--- src/rtl/sram_burst_master_if.sv ---
`default_nettype none
`timescale 1ns/1ps
// ============================================================================
// Module   : sram_burst_master_if
// Purpose  : Bundle of the burst-request, write-stream, read-stream and SRAM
//            port signals used by sram_burst_master.
//            The master modport is the block's own view.
//            The slave modport is the view of the client and SRAM around it.
// Revision : 1.0 - initial release
// ============================================================================
interface sram_burst_master_if #(
    parameter int AW = 10,
    parameter int DW = 24,
    parameter int LW = 8
);
    // Burst request
    logic          REQ_VALID;
    logic          REQ_READY;
    logic          REQ_WR;
    logic [AW-1:0] REQ_ADDR;
    logic [LW-1:0] REQ_LEN;
    // Write-data stream
    logic          WR_VALID;
    logic          WR_READY;
    logic [DW-1:0] WR_DATA;
    // Read-data stream
    logic          RD_VALID;
    logic          RD_READY;
    logic [DW-1:0] RD_DATA;
    // Burst completion pulse
    logic          DONE;
    // SRAM port
    logic          SRAM_CS_N;
    logic          SRAM_WE_N;
    logic [AW-1:0] SRAM_ADDR;
    logic [DW-1:0] SRAM_WDATA;
    logic [DW-1:0] SRAM_RDATA;

    modport master (
        input  REQ_VALID, REQ_WR, REQ_ADDR, REQ_LEN,
        input  WR_VALID, WR_DATA,
        input  RD_READY,
        input  SRAM_RDATA,
        output REQ_READY, WR_READY,
        output RD_VALID, RD_DATA,
        output DONE,
        output SRAM_CS_N, SRAM_WE_N, SRAM_ADDR, SRAM_WDATA
    );

    modport slave (
        output REQ_VALID, REQ_WR, REQ_ADDR, REQ_LEN,
        output WR_VALID, WR_DATA,
        output RD_READY,
        output SRAM_RDATA,
        input  REQ_READY, WR_READY,
        input  RD_VALID, RD_DATA,
        input  DONE,
        input  SRAM_CS_N, SRAM_WE_N, SRAM_ADDR, SRAM_WDATA
    );
endinterface
`default_nettype wire

--- src/rtl/sram_burst_master.sv ---
`default_nettype none
`timescale 1ns/1ps
// ============================================================================
// Module   : sram_burst_master
// Purpose  : Turns a burst request into single-word SRAM cycles on one port.
//            Write data comes from a valid/ready stream.
//            Read data returns through a small FIFO so the consumer can stall.
// Revision : 1.0 - initial release
// ============================================================================
module sram_burst_master #(
    parameter int AW            = 10,
    parameter int DW            = 24,
    parameter int LW            = 8,
    parameter int RD_FIFO_DEPTH = 4
) (
    input  logic                sram_clk,
    input  logic                sram_rst,
    sram_burst_master_if.master bus
);

    localparam int PW = (RD_FIFO_DEPTH > 1) ? $clog2(RD_FIFO_DEPTH) : 1;
    localparam int CW = $clog2(RD_FIFO_DEPTH + 1);
    localparam logic [CW:0]   c_fifo_depth = (CW+1)'(RD_FIFO_DEPTH);
    localparam logic [PW-1:0] c_last_ptr   = PW'(RD_FIFO_DEPTH - 1);

    typedef enum logic [1:0] {
        S_IDLE  = 2'd0,
        S_WRITE = 2'd1,
        S_READ  = 2'd2
    } state_t;

    state_t        r_state;
    logic [AW-1:0] r_addr;
    logic [LW:0]   r_remaining;
    logic [1:0]    r_inflight;   // read commands issued but not yet pushed
    logic          r_rd_s2;      // SRAM_RDATA carries a requested word this cycle
    logic          r_cs_n;
    logic          r_we_n;
    logic          r_done;
    logic [AW-1:0] r_sram_addr;
    logic [DW-1:0] r_sram_wdata;

    logic [DW-1:0] r_fifo_mem [RD_FIFO_DEPTH];
    logic [PW-1:0] r_rd_ptr;
    logic [PW-1:0] r_wr_ptr;
    logic [CW-1:0] r_count;

    logic w_wr_accept;
    logic w_credit;
    logic w_rd_issue;
    logic w_push;
    logic w_pop;
    logic w_last_push;

    // Credits cover both words already buffered and words still in the SRAM pipe,
    // so a push can never find the FIFO full.
    assign w_credit    = ((CW+1)'(r_count) + (CW+1)'(r_inflight)) < c_fifo_depth;
    assign w_wr_accept = (r_state == S_WRITE) && (r_remaining != '0) && bus.WR_VALID;
    assign w_rd_issue  = (r_state == S_READ) && (r_remaining != '0) && w_credit;
    assign w_push      = r_rd_s2;
    assign w_pop       = bus.RD_READY && (r_count != '0);
    assign w_last_push = (r_state == S_READ) && w_push &&
                         (r_remaining == '0) && (r_inflight == 2'd1);

    assign bus.REQ_READY  = (r_state == S_IDLE);
    assign bus.WR_READY   = (r_state == S_WRITE) && (r_remaining != '0);
    assign bus.RD_VALID   = (r_count != '0);
    assign bus.RD_DATA    = r_fifo_mem[r_rd_ptr];
    assign bus.DONE       = r_done;
    assign bus.SRAM_CS_N  = r_cs_n;
    assign bus.SRAM_WE_N  = r_we_n;
    assign bus.SRAM_ADDR  = r_sram_addr;
    assign bus.SRAM_WDATA = r_sram_wdata;

    // Burst FSM: sequences the request, drives registered SRAM pins, tracks reads in flight
    always_ff @(posedge sram_clk or posedge sram_rst) begin
        if (sram_rst) begin
            r_state      <= S_IDLE;
            r_addr       <= '0;
            r_remaining  <= '0;
            r_inflight   <= '0;
            r_rd_s2      <= 1'b0;
            r_cs_n       <= 1'b1;
            r_we_n       <= 1'b1;
            r_done       <= 1'b0;
            r_sram_addr  <= '0;
            r_sram_wdata <= '0;
        end else begin
            r_done  <= 1'b0;
            r_cs_n  <= 1'b1;
            r_we_n  <= 1'b1;
            // A read command on the pins this cycle returns data next cycle
            r_rd_s2 <= !r_cs_n && r_we_n;

            case ({w_rd_issue, w_push})
                2'b10:   r_inflight <= r_inflight + 2'd1;
                2'b01:   r_inflight <= r_inflight - 2'd1;
                default: r_inflight <= r_inflight;
            endcase

            case (r_state)
                S_IDLE: begin
                    if (bus.REQ_VALID) begin
                        r_addr      <= bus.REQ_ADDR;
                        r_remaining <= {1'b0, bus.REQ_LEN} + 1'b1;
                        r_state     <= bus.REQ_WR ? S_WRITE : S_READ;
                    end
                end
                S_WRITE: begin
                    if (w_wr_accept) begin
                        r_cs_n       <= 1'b0;
                        r_we_n       <= 1'b0;
                        r_sram_addr  <= r_addr;
                        r_sram_wdata <= bus.WR_DATA;
                        r_addr       <= r_addr + 1'b1;
                        r_remaining  <= r_remaining - 1'b1;
                    end else if (r_remaining == '0) begin
                        // Last beat's pin cycle has just ended
                        r_state <= S_IDLE;
                        r_done  <= 1'b1;
                    end
                end
                S_READ: begin
                    if (w_rd_issue) begin
                        r_cs_n      <= 1'b0;
                        r_sram_addr <= r_addr;
                        r_addr      <= r_addr + 1'b1;
                        r_remaining <= r_remaining - 1'b1;
                    end
                    if (w_last_push) begin
                        r_state <= S_IDLE;
                        r_done  <= 1'b1;
                    end
                end
                default: r_state <= S_IDLE;
            endcase
        end
    end

    // Read-return FIFO: captures SRAM_RDATA one cycle after each read command
    always_ff @(posedge sram_clk or posedge sram_rst) begin
        if (sram_rst) begin
            r_rd_ptr <= '0;
            r_wr_ptr <= '0;
            r_count  <= '0;
            for (int i = 0; i < RD_FIFO_DEPTH; i++) begin
                r_fifo_mem[i] <= '0;
            end
        end else begin
            if (w_push) begin
                r_fifo_mem[r_wr_ptr] <= bus.SRAM_RDATA;
                r_wr_ptr <= (r_wr_ptr == c_last_ptr) ? '0 : r_wr_ptr + 1'b1;
            end
            if (w_pop) begin
                r_rd_ptr <= (r_rd_ptr == c_last_ptr) ? '0 : r_rd_ptr + 1'b1;
            end
            case ({w_push, w_pop})
                2'b10:   r_count <= r_count + 1'b1;
                2'b01:   r_count <= r_count - 1'b1;
                default: r_count <= r_count;
            endcase
        end
    end

endmodule
`default_nettype wire

--- src/flat_wrapper.sv ---
// flat-port wrapper written by rule: the top's interface ports become plain ports
module sram_burst_master_flat 
#(
    parameter int AW            = 10,
    parameter int DW            = 24,
    parameter int LW            = 8,
    parameter int RD_FIFO_DEPTH = 4
)
  (sram_clk, sram_rst, bus_REQ_VALID, bus_REQ_WR, bus_REQ_ADDR, bus_REQ_LEN, bus_WR_VALID, bus_WR_DATA, bus_RD_READY, bus_SRAM_RDATA, bus_REQ_READY, bus_WR_READY, bus_RD_VALID, bus_RD_DATA, bus_DONE, bus_SRAM_CS_N, bus_SRAM_WE_N, bus_SRAM_ADDR, bus_SRAM_WDATA);
  sram_burst_master_if #(.AW(AW), .DW(DW), .LW(LW)) bus_i ();
  input  logic sram_clk;
  input  logic sram_rst;
  input wire logic [$bits(bus_i.REQ_VALID)-1:0] bus_REQ_VALID;
  input wire logic [$bits(bus_i.REQ_WR)-1:0] bus_REQ_WR;
  input wire logic [$bits(bus_i.REQ_ADDR)-1:0] bus_REQ_ADDR;
  input wire logic [$bits(bus_i.REQ_LEN)-1:0] bus_REQ_LEN;
  input wire logic [$bits(bus_i.WR_VALID)-1:0] bus_WR_VALID;
  input wire logic [$bits(bus_i.WR_DATA)-1:0] bus_WR_DATA;
  input wire logic [$bits(bus_i.RD_READY)-1:0] bus_RD_READY;
  input wire logic [$bits(bus_i.SRAM_RDATA)-1:0] bus_SRAM_RDATA;
  output wire logic [$bits(bus_i.REQ_READY)-1:0] bus_REQ_READY;
  output wire logic [$bits(bus_i.WR_READY)-1:0] bus_WR_READY;
  output wire logic [$bits(bus_i.RD_VALID)-1:0] bus_RD_VALID;
  output wire logic [$bits(bus_i.RD_DATA)-1:0] bus_RD_DATA;
  output wire logic [$bits(bus_i.DONE)-1:0] bus_DONE;
  output wire logic [$bits(bus_i.SRAM_CS_N)-1:0] bus_SRAM_CS_N;
  output wire logic [$bits(bus_i.SRAM_WE_N)-1:0] bus_SRAM_WE_N;
  output wire logic [$bits(bus_i.SRAM_ADDR)-1:0] bus_SRAM_ADDR;
  output wire logic [$bits(bus_i.SRAM_WDATA)-1:0] bus_SRAM_WDATA;
  assign bus_i.REQ_VALID = bus_REQ_VALID;
  assign bus_i.REQ_WR = bus_REQ_WR;
  assign bus_i.REQ_ADDR = bus_REQ_ADDR;
  assign bus_i.REQ_LEN = bus_REQ_LEN;
  assign bus_i.WR_VALID = bus_WR_VALID;
  assign bus_i.WR_DATA = bus_WR_DATA;
  assign bus_i.RD_READY = bus_RD_READY;
  assign bus_i.SRAM_RDATA = bus_SRAM_RDATA;
  assign bus_REQ_READY = bus_i.REQ_READY;
  assign bus_WR_READY = bus_i.WR_READY;
  assign bus_RD_VALID = bus_i.RD_VALID;
  assign bus_RD_DATA = bus_i.RD_DATA;
  assign bus_DONE = bus_i.DONE;
  assign bus_SRAM_CS_N = bus_i.SRAM_CS_N;
  assign bus_SRAM_WE_N = bus_i.SRAM_WE_N;
  assign bus_SRAM_ADDR = bus_i.SRAM_ADDR;
  assign bus_SRAM_WDATA = bus_i.SRAM_WDATA;
  sram_burst_master #(.AW(AW), .DW(DW), .LW(LW), .RD_FIFO_DEPTH(RD_FIFO_DEPTH)) u_core (.sram_clk(sram_clk), .sram_rst(sram_rst), .bus(bus_i));
endmodule
--- config.mk ---
export PLATFORM = ihp-sg13g2
export DESIGN_NAME = sram_burst_master_flat
export DESIGN_NICKNAME = d
export VERILOG_FILES = /design/src/rtl/sram_burst_master_if.sv /design/src/rtl/sram_burst_master.sv /design/src/flat_wrapper.sv
export SDC_FILE = /design/constraint.sdc
export NUM_CORES = 1
export LEC_CHECK = 0
export ABC_CLOCK_PERIOD_IN_PS = 4000
export BUFFER_PORTS_ARGS = -buffer_cell sg13g2_buf_4
export CORE_MARGIN = 20
export CORE_UTILIZATION = 52
export CTS_BUF_LIST = sg13g2_buf_2
export DETAILED_ROUTE_END_ITERATION = 7
export PLACE_DENSITY_LB_ADDON = 0.15
export SLEW_MARGIN = 20
export SYNTH_ARGS = -nofsm -noshare
export SYNTH_HDL_FRONTEND = slang
export SYNTH_SLANG_ARGS = --single-unit
--- constraint.sdc ---
create_clock -name sram_clk -period 4 [get_ports sram_clk]
set_input_delay 0.2 -clock sram_clk [delete_from_list [all_inputs] [get_ports sram_clk]]
set_output_delay 0.2 -clock sram_clk [all_outputs]
set_load 0.02 [all_outputs]
### Word-level counts from Yosys, hierarchy flattened

Index checks and enable logic that the tools add are counted.

* bits in registers: 164
* input port bits: 72
* output and inout bits: 64
* word-level logic and storage cells: 106

* $add $sub $neg: 10
* $lt $le $gt $ge: 4
* equal/unequal tests: 15
* multiplexer cells: 35
* bitwise logic cells: 2
* reduce and logical (&&, ||, !) cells: 23

Operators by type and width (number)
* $bwmux W96: 1
* $mux W24: 3
* $mux W10: 5
* $bmux W24 S2: 1
* $demux W24 S2: 1
* $pmux W10 S3: 1
* $mux W9: 3
* $pmux W9 S3: 1
* $pmux W10 S2: 1
* $mux W2: 7
* $add A10 B1 Y10 const B: 1
* $eq A2 B2 Y1 const B: 5
* $logic_and A1 B1 Y1: 10
* $add A8 B1 Y9 const B: 1
* $logic_not A9 Y1: 1
* $reduce_bool A9 Y1: 1
* $sub A9 B1 Y9 const B: 1
* $eq A2 B1 Y1 const B: 4
* $ne A2 B1 Y1 const B: 4
* $reduce_and A4 Y1: 2
* $add A2 B1 Y2 const B: 3
* $ge A3 B3 Y1 const B: 2
* $mux W1: 6
* $not A2 Y3: 2
* 17 further kinds: 22

### Depth between registers and ports, before layout

Gate-level depths: netlist (run 1).

* word-level depth: 6
* depth in mapped cells: 9
* gate-level depth less buffers: 5

### Worst setup path before layout (run 1)

No wires, ideal clock.

* path kind: register to output
* start point: reg u_core.r_rd_ptr[1]
* end point: out bus_RD_DATA[15]
* data arrival time: 0.987 ns
* required time: 3.800 ns
* setup slack: 2.813 ns
* stages on the path, launching flop included: 4
* buffers on the path: 2
* cells stage by stage: dfrbpq_1 buf_1 buf_1 mux4_1

* cells in the longest elaborated chain, start to end: 4

Ends and longest elaborated chain
* start: declaration: line sram_burst_master.sv:44 `logic [PW-1:0] r_rd_ptr;`
* start signal: assignment: line sram_burst_master.sv:155 `r_rd_ptr <= (r_rd_ptr == c_last_ptr) ? '0 : r_rd_ptr + 1'b1;`
* $not A2 Y3 (not written as such): line sram_burst_master.sv:68 `assign bus.RD_DATA = r_fifo_mem[r_rd_ptr];`
* $bmux W24 S2: line sram_burst_master.sv:68
* $mux W24 (not written as such) (2 in series): line sram_burst_master.sv:68
* end: declaration: line flat_wrapper.sv:24 `output wire logic [$bits(bus_i.RD_DATA)-1:0] bus_RD_DATA;`

No other way between the ends. The select of a mux whose other input is x is not followed.

### Final worst setup path (run 1)

* start point: reg u_core.r_rd_ptr[1]
* end point: out bus_RD_DATA[5]

Same word-level chain as after synthesis.

==> impl_metrics.toml, run 1 <==
[grt]
antenna_found_initial = 0
grt_pass1_vias = 5974
grt_max_degree = 17
grt_pass1_wl_um = 41400
grt_overflow = 0
grt_usage_pct = 8.60

[logic_synthesis]
syn_area_per_cell_um2 = 24.4
yosysWarnings = 1
synthCells = 571
ys_seq_area_share_pct = 57.7
netlist_area_um2 = 13900
ys_seq_elements = 164
synthDistinctLibCells = 37
synthesis.nets = 643

[timing]
setup_viol = 0
finalSetupTns_ns = 0
finClkSkew_ns = 0.0231
hold_viol = 0
period_share_pct = 51.4
slew_headroom_pct = 73.1
worst_pin_slew_ns = 0.675
hold_slack_ns = 0.0578
timing.final.ws_setup_ns = 1.94
clock.fmax_ghz = 0.487
drv_fanout = 1
drv_slew = 0
period_minus_slack_ns = 2.06
rsz0062_at_grt = "no"

[layout]
num_antenna_cells = 0
nets = 917
final_util_pct = 67.0
drive_above_1_share_pct = 23.3
nFillCells = 1127
stdcell_area_um2 = 17400
fin_cells = 847
syn2layout_area_growth_pct = 24.7

[drt]
dr_wl_metal4_um = 621
drt-total-wl_um = 26800
drc = 0
drtIter0Drc = 251
vias_per_cell = 6.37
wl_per_cell_um = 31.7
drt_pass1_iterations = 4
wl_metal3_um = 12000
metal2_length_um = 14300
postRouteAntennaNets = 0
num_vias = 5399

[worst_setup_path]
arrival_ns = 1.86
path_max_fanout = 8
ff2ff_path_depth = 6
path_class = "flop to output pin"
cp-end-kind = "output pin"
critPathLaunchType = "flop"
r2r_end = "u_core.bus.SRAM_WDATA[21]"
r2r-start = "u_core.r_remaining[3]"
cp.required_ns = 3.80
rrSetupSlack_ns = 2.21

[floorplan]
well_tap_count = 0
initial_utilization_pct = 53.8
die_h_um = 204
core_area_um2 = 25900
std_cell_rows = 42
die_area_um2 = 41500
io_pins = 136
die_w_um = 204

[clocking]
path_clk_slew_ns = 0.07
cts_tree = "built"
cts_buffers = 49
h-tree-depth = 5
clock_sinks = 164
cts_hold_buffers = 59
worstSkewPairLatency_ns = 0.46
cts_root_buf = "buf_2"
cts_setup_buffers = 0
cts-resized-gates = 0
cts_max_path_buffers = 3

[min_path]
min_to = "u_core.r_addr[9]"
min_path_cells = 5
hold_class = "primary input to flop"
hp-start = "bus_REQ_ADDR[9]"

[place]
place_ws_ns = 2.21
gp_congestion = 0.575
port_buffers = 135
hpwl_um = 19400
postPlaceCellArea_um2 = 15800
dp.cells = 727

[power]
p_per_area_nw_per_um2 = 395
power_mw = 6.85
peakVddDrop_uv = 6230
p_leak_nw = 682

[outcome]
violations = "max-fanout violations"
outcome = "complete, but fails checks"

[job]
maxCapViolCount = 0
[cell families after synthesis]
group	after synthesis	synth area share (%)
xor gates and xnor gates	15	1.56
and+or+nand+nor	119	8.22
buffers and inverters	56	4.44
AOI/OAI and AO/OA	64	4.65
muxes	153	23.4
DFF	164	57.7
[area by class of cell]
| cell class | instances | area (µm²) | share of cell area [%] |
|---|---|---|---|
| Multi-Input combinational cell | 351 | 5270 | 30.4 |
| Clock inverter | 4 | 21.8 | 0.125 |
| Clock buffer | 49 | 445 | 2.56 |
| Sequential cell | 164 | 8030 | 46.3 |
| Timing Repair Buffer | 265 | 3510 | 20.2 |
| Inverter | 14 | 76.2 | 0.439 |
[flip-flops by register name, indices dropped and copies added, names as in the netlist]
register,count
u_core.bus.DONE,1
u_core.bus.SRAM_ADDR,10
u_core.bus.SRAM_CS_N,1
u_core.bus.SRAM_WDATA,24
u_core.bus.SRAM_WE_N,1
u_core.r_addr,10
u_core.r_count,3
u_core.r_fifo_mem,96
u_core.r_inflight,2
u_core.r_rd_ptr,2
u_core.r_rd_s2,1
u_core.r_remaining,9
u_core.r_state,2
u_core.r_wr_ptr,2
[metal layers]
metal	vias up	GRT usage, %	part of all wire, %
Metal1	2762	-	-
Metal2	2545	21.2	53
Metal3	92	13.9	45
Metal4	0	0.169	2.3
Metal5	-	0	0
[how the worst max path moves through the flow]
stage	start	to	slack [ns]
2_1_floorplan	sram_rst	u_core.bus.DONE	0.80
3_3_place_gp	u_core.r_rd_s2	u_core.r_fifo_mem[82]	2.29
5_1_grt	u_core.r_rd_ptr[1]	bus_RD_DATA[7]	1.78
4_1_cts	u_core.r_rd_ptr[1]	bus_RD_DATA[7]	1.90
3_5_place_dp	u_core.r_rd_s2	u_core.r_fifo_mem[81]	2.21
6_report	u_core.r_rd_ptr[1]	bus_RD_DATA[5]	1.94
[placed cells by master (no fill, tap or decap), drive strengths merged, types with 3 or more instances in the layout]
cell type / n
xor2: 6
nand3b: 3
o21ai: 29
and2: 9
dfrbpq: 164
and3: 3
nand2b: 10
mux2: 129
a21o: 9
or3: 3
nor2: 15
xnor2: 9
or2: 4
a21oi: 11
mux4: 24
nand3: 24
nand4: 3
nor2b: 8
and4: 6
dlygate4sd3: 67
a22oi: 13
inv: 18
nand2: 19
buf: 247
nor3: 8
[synth_stat cells (all sizes together)]
| library cell | count | share of area (%) |
|---|---|---|
| nand4 | 3 | 0.23 |
| a22oi | 13 | 1.0 |
| xnor2 | 9 | 0.94 |
| or3 | 3 | 0.27 |
| and2 | 9 | 0.59 |
| inv | 14 | 0.55 |
| nor4 | 2 | 0.23 |
| o21ai | 29 | 1.9 |
| nand2 | 19 | 1.0 |
| or2 | 4 | 0.26 |
| and3 | 3 | 0.27 |
| dfrbpq | 164 | 58 |
| nand3 | 24 | 1.6 |
| mux2 | 129 | 17 |
| mux4 | 24 | 6.6 |
| xor2 | 6 | 0.63 |
| or4 | 2 | 0.22 |
| nor2b | 8 | 0.52 |
| nand2b | 10 | 0.65 |
| nand3b | 3 | 0.27 |
| a21oi | 11 | 0.72 |
| nor2 | 15 | 0.83 |
| a221oi | 2 | 0.21 |
| a21o | 9 | 0.82 |
| buf | 42 | 3.9 |
| and4 | 6 | 0.63 |
| nor3 | 8 | 0.63 |
[critical path, stage by stage (launching register included)]
cell and delay (ns):
dfrbpq_1 0.26, buf_1 0.34, buf_1 0.38, mux4_1 0.32, buf_4 0.10
[power breakdown]
| group | switching, mW | internal (mW) | total (mW) |
|---|---|---|---|
| Clock | 0.386 | 0.245 | 0.631 |
| Sequential | 0.338 | 3.32 | 3.66 |
| Combinational | 1.10 | 1.46 | 2.56 |
Note: power is estimated with default switching activity, not from simulation.
==> run 2: changes to the inputs <==
--- a/config.mk
+++ b/config.mk
@@ -5,7 +5,7 @@
 export SDC_FILE = /design/constraint.sdc
 export NUM_CORES = 1
 export LEC_CHECK = 0
-export ABC_CLOCK_PERIOD_IN_PS = 4000
+export ABC_CLOCK_PERIOD_IN_PS = 2000
 export BUFFER_PORTS_ARGS = -buffer_cell sg13g2_buf_4
 export CORE_MARGIN = 20
 export CORE_UTILIZATION = 52
==> constraint.sdc (replaced) <==
create_clock -name sram_clk -period 2 [get_ports sram_clk]
set_input_delay 0.1 -clock sram_clk [delete_from_list [all_inputs] [get_ports sram_clk]]
set_output_delay 0.1 -clock sram_clk [all_outputs]
set_load 0.02 [all_outputs]
==> impl_metrics.toml, run 2 (synthesis gave the netlist of run 1 again) <==
[layout]
drive_above_1_share_pct = 23.7
nets = 927
syn2layout_area_growth_pct = 25.7
fin_cells = 857
final_util_pct = 67.5
final_common_cell = "dfrbpq_1"
num_antenna_cells = 0
layout_common_cells = "dfrbpq_1, buf_4, mux2_1"
top_register = "u_core.r_fifo_mem"
largest_reg_flops = 96

[drt]
vias_per_cell = 6.32
drc = 0
postRouteAntennaNets = 0
drtIter0Drc = 256
num_vias = 5413
wl_per_cell_um = 31.2
drt-total-wl_um = 26700
drt_pass1_iterations = 4

[floorplan]
well_tap_count = 0
initial_utilization_pct = 53.8
die_area_um2 = 41500
die_w_um = 204
io_pins = 136
std_cell_rows = 42
core_area_um2 = 25900
die_h_um = 204

[power]
p_leak_nw = 677
power_mw = 13.8
p_per_area_nw_per_um2 = 786
peakVddDrop_uv = 9390

[grt]
grt_max_degree = 17
grt_usage_pct = 8.53
antenna_found_initial = 0
grt_pass1_wl_um = 41500
grt_pass1_vias = 5940
grt_overflow = 0

[clocking]
cts_tree = "built"
cts_buffers = 49
path_clk_slew_ns = 0.06
h-tree-depth = 5
cts_hold_buffers = 72
cts-resized-gates = 0
worstSkewPairLatency_ns = 0.44
clock_sinks = 164
cts_root_buf = "buf_2"
cts_setup_buffers = 0
cts_max_path_buffers = 3

[worst_setup_path]
ff2ff_path_depth = 7
path_max_fanout = 7
path_class = "flop to output pin"
cpMaxStageDelayCell = "buf_1"
path_cells = "buf_1, mux4_1, buf_4"
cp.required_ns = 1.90
crit_path_max_incr_delay_ns = 0.37
cp-end-kind = "output pin"
critPathLaunchType = "flop"
arrival_ns = 1.56

[timing]
slew_headroom_pct = 79.0
timing.final.ws_setup_ns = 0.340
finClkSkew_ns = 0.0338
period_share_pct = 83.0
worst_pin_slew_ns = 0.526
period_minus_slack_ns = 1.66
setup_viol = 0
finalSetupTns_ns = 0
drv_slew = 0
rsz0062_at_grt = "no"
hold_viol = 0
drv_fanout = 1
clock.fmax_ghz = 0.602

[place]
dp.cells = 731
hpwl_um = 19300
port_buffers = 135
place_ws_ns = 0.476
gp_congestion = 0.566

[job]
maxCapViolCount = 0

[outcome]
violations = "max-fanout violations"
outcome = "complete, but fails checks"

[min_path]
hold_class = "primary input to flop"
min_path_cells = 5
[run 2: worst max-delay path: cells and delay by family, from the launching register on]
family / cells / cell delay (ns)
buf+inv: 2 / 0.47
flops: 1 / 0.32
mux: 1 / 0.34
[run 2: layout make-up]
cell class                      instances  area (µm²)
Timing Repair Buffer                  275        3650
Multi-Input combinational cell        351        5270
Clock inverter                          4        21.8
Inverter                               14        78.0
Clock buffer                           49         445
Sequential cell                       164        8030
Fill cell                            1109        8410
[run 2: where the power goes]
group	switching [mW]	internal, mW
combinational	2.22	2.94
sequential	0.682	6.65
clock	0.770	0.489
total	3.67	10.1
[run 2: through the flow]
| stage | instance area (µm²) | hold slack (ns) |
|---|---|---|
| after floorplan | 13900 | 0.206 |
| after global placement | 15800 | 0.252 |
| after detailed placement | 15800 | 0.249 |
| after CTS | 17500 | 0.0192 |
| after global routing | 17500 | 0.00540 |
| final | 17500 | 0.0361 |
[run 2: path summary, 6_finish.rpt]
check                                startpoint  slack (ns)                    end
hold / removal                   bus_REQ_LEN[5]        0.04  u_core.r_remaining[6]
min in group asynchronous              sram_rst        0.44  u_core.r_fifo_mem[60]
setup reg to reg              u_core.r_state[1]        0.41       u_core.r_addr[8]
max in group asynchronous              sram_rst        1.01   u_core.bus.SRAM_WE_N
setup / recovery             u_core.r_rd_ptr[1]        0.34        bus_RD_DATA[14]
hold reg to reg            u_core.bus.SRAM_WE_N        0.27         u_core.r_rd_s2
[run 2: per-layer routing]
layer | track usage (%) | wire (µm) | share of wire, %
Metal5 | 0 | 0 | 0
Metal3 | 13.3 | 11500 | 43
Metal4 | 0.275 | 610 | 2.3
Metal2 | 21.5 | 14600 | 55
==> run 3: changes to the inputs <==
--- a/config.mk
+++ b/config.mk
@@ -5,7 +5,8 @@
 export SDC_FILE = /design/constraint.sdc
 export NUM_CORES = 1
 export LEC_CHECK = 0
-export ABC_CLOCK_PERIOD_IN_PS = 2000
+export ABC_AREA = 1
+export ABC_CLOCK_PERIOD_IN_PS = 1610
 export BUFFER_PORTS_ARGS = -buffer_cell sg13g2_buf_4
 export CORE_MARGIN = 20
 export CORE_UTILIZATION = 52
==> constraint.sdc (replaced) <==
create_clock -name sram_clk -period 1.61 [get_ports sram_clk]
set_input_delay 0.0805 -clock sram_clk [delete_from_list [all_inputs] [get_ports sram_clk]]
set_output_delay 0.0805 -clock sram_clk [all_outputs]
set_load 0.02 [all_outputs]
==> impl_metrics.toml, run 3 <==
[layout]
final_common_cell = "nand2_1"
num_antenna_cells = 0
nFillCells = 1280
top_register = "u_core.r_fifo_mem"
drive_above_1_share_pct = 20.2
nets = 1286
fin_cells = 1216
layout_common_cells = "nand2_1, dfrbpq_1, buf_4"
largest_reg_flops = 96
syn2layout_area_growth_pct = 28.1

[floorplan]
std_cell_rows = 43
io_pins = 136
die_area_um2 = 42500
core_area_um2 = 26900
initial_utilization_pct = 53.3
die_h_um = 206
well_tap_count = 0
die_w_um = 206

[grt]
grt_usage_pct = 8.86
grt_overflow = 0
antenna_found_initial = 0
grt_pass1_wl_um = 43800
grt_pass1_vias = 7026
grt_max_degree = 17

[worst_setup_path]
crit_path_max_incr_delay_ns = 0.19
cpMaxStageDelayCell = "dfrbpq_1"
arrival_ns = 1.38
path_max_fanout = 7
cp.required_ns = 1.53
path_class = "flop to output pin"
critPathLaunchType = "flop"
path_cells = "inv_1, nand4_1, nor3_2, nand3_1, buf_4, nand2_2, inv_2, buf_8"
cp-end-kind = "output pin"

[timing]
clock.fmax_ghz = 0.684
finClkSkew_ns = 0.0197
period_minus_slack_ns = 1.46
finalSetupTns_ns = 0
worst_pin_slew_ns = 0.410
drv_fanout = 1
drv_slew = 0
slew_headroom_pct = 83.7
period_share_pct = 90.8
setup_viol = 0
timing.final.ws_setup_ns = 0.148
rsz0062_at_grt = "yes"
hold_viol = 0

[clocking]
cts_root_buf = "buf_2"
path_clk_slew_ns = 0.06
clock_sinks = 164
h-tree-depth = 5
cts_buffers = 49
worstSkewPairLatency_ns = 0.44
cts_tree = "built"
cts_max_path_buffers = 3

[power]
p_leak_nw = 681
peakVddDrop_uv = 11200
p_per_area_nw_per_um2 = 486

[min_path]
hold_class = "primary input to flop"

[logic_synthesis]
yosysWarnings = 1
ys_seq_elements = 164
synth_commonest_cells = "nand2_1, dfrbpq_1, o21ai_1, inv_1, a21oi_1"
netlist_area_um2 = 14300
synthDistinctLibCells = 30
synth.most_common_cell = "nand2_1"
synth_top_flop_cell = "dfrbpq_1"
synthesis.nets = 944
syn_area_per_cell_um2 = 16.4
synthCells = 872
yosys.area.top_type = "dfrbpq_1"
ys_top_cells_by_area = "dfrbpq_1, nand2_1, o21ai_1, a21oi_1, nand3_1"
yosysTopAreaCellShare_pct = 56.0
ys_seq_area_share_pct = 56.0

[drt]
wl_per_cell_um = 23.3
num_vias = 6755
drc = 0
vias_per_cell = 5.56
drtIter0Drc = 279
drt_pass1_iterations = 4
postRouteAntennaNets = 0
drt-total-wl_um = 28300

[place]
place_ws_ns = 0.0988
gp_congestion = 0.538
port_buffers = 135
dp.cells = 1070
hpwl_um = 20700

[outcome]
violations = "max-fanout violations"
outcome = "complete, but fails checks"

[job]
maxCapViolCount = 0
run 3: cell types whose count changed after synthesis, sizes merged, moves of 5 or more:
cell | previous run | this run
xor2 | 6 | 1
nand2 | 19 | 249
inv | 14 | 70
and4 | 6 | 0
buf | 42 | 56
mux4 | 24 | 0
nand3 | 24 | 50
mux2 | 129 | 24
a21oi | 11 | 61
and2 | 9 | 1
nor2 | 15 | 20
a21o | 9 | 1
a22oi | 13 | 25
o21ai | 29 | 117
run 3: timing repair:
item,4_1_cts,5_1_grt
gates resized for setup,3,14
gates cloned,0,0
setup buffers,0,22
hold buffers,71,0
pin swaps,0,7
endpoints found under the hold margin,145,0
setup endpoints to repair,11,33
run 3: layout make-up:
cell class,count,area (µm²),share of cell area (%)
Timing Repair Buffer,347,4210,22.9
Clock buffer,49,445,2.42
Inverter,70,397,2.16
Sequential cell,164,8040,43.8
Multi-Input combinational cell,582,5260,28.6
Clock inverter,4,21.8,0.118
run 3: path summary, 6_finish.rpt:
kind / start / end / slack, ns / cells past startpoint
max: u_core.r_remaining[3] / bus_WR_READY / 0.15 / 8
min: bus_REQ_WR / u_core.r_state[0] / 0.21 / 4
max reg2reg: u_core.r_remaining[3] / u_core.r_addr[7] / 0.15 / 12
min reg2reg: u_core.bus.SRAM_WE_N / u_core.r_rd_s2 / 0.26 / 1
max in group asynchronous: sram_rst / u_core.r_fifo_mem[5] / 0.79 / 5
min in group asynchronous: sram_rst / u_core.bus.SRAM_WDATA[13] / 0.29 / 3
run 3: critical path, delay by kind of cell, from the launching register on:
kind                   cells  cell delay [ns]
buffers and inverters      4             0.30
AND/OR/NAND/NOR            4             0.46
flip-flops                 1             0.19
run 3: report_power, final:
| group | internal [mW] | switching, mW |
|---|---|---|
| combinational | 0.945 | 1.20 |
| sequential | 5.21 | 0.0334 |
| clock | 0.607 | 0.926 |
| total | 6.77 | 2.16 |
run 3: through the flow:
stage                     hold slack (ns)  area [µm²]  power, mW  util [%]
final                               0.210       18400       8.92      68.3
after global routing                0.139       18400       9.33      68.3
after CTS                           0.181       18200       8.94      67.5
after detailed placement            0.255       16500       7.34      61.4
after global placement              0.257       16500       7.33      61.4
after floorplan                     0.190       14300       6.39         -
run 3: cells by family after synthesis:
family | Yosys count | share of synthesized area [%]
flip-flops | 164 | 56.0
AND/OR/NAND/NOR | 343 | 19.2
multiplexers | 24 | 3.04
buffers and inverters | 126 | 7.30
AO/OA/AOI/OAI | 205 | 13.4
XOR/XNOR | 10 | 1.01
run 3: per-layer routing:
layer / vias to the layer above / GRT usage (%) / routed length [µm]
Metal2: 2994 / 22.7 / 16000
Metal4: 0 / 0.127 / 538
Metal1: 3677 / - / -
Metal3: 84 / 13.7 / 11900
Metal5: - / 0 / 0
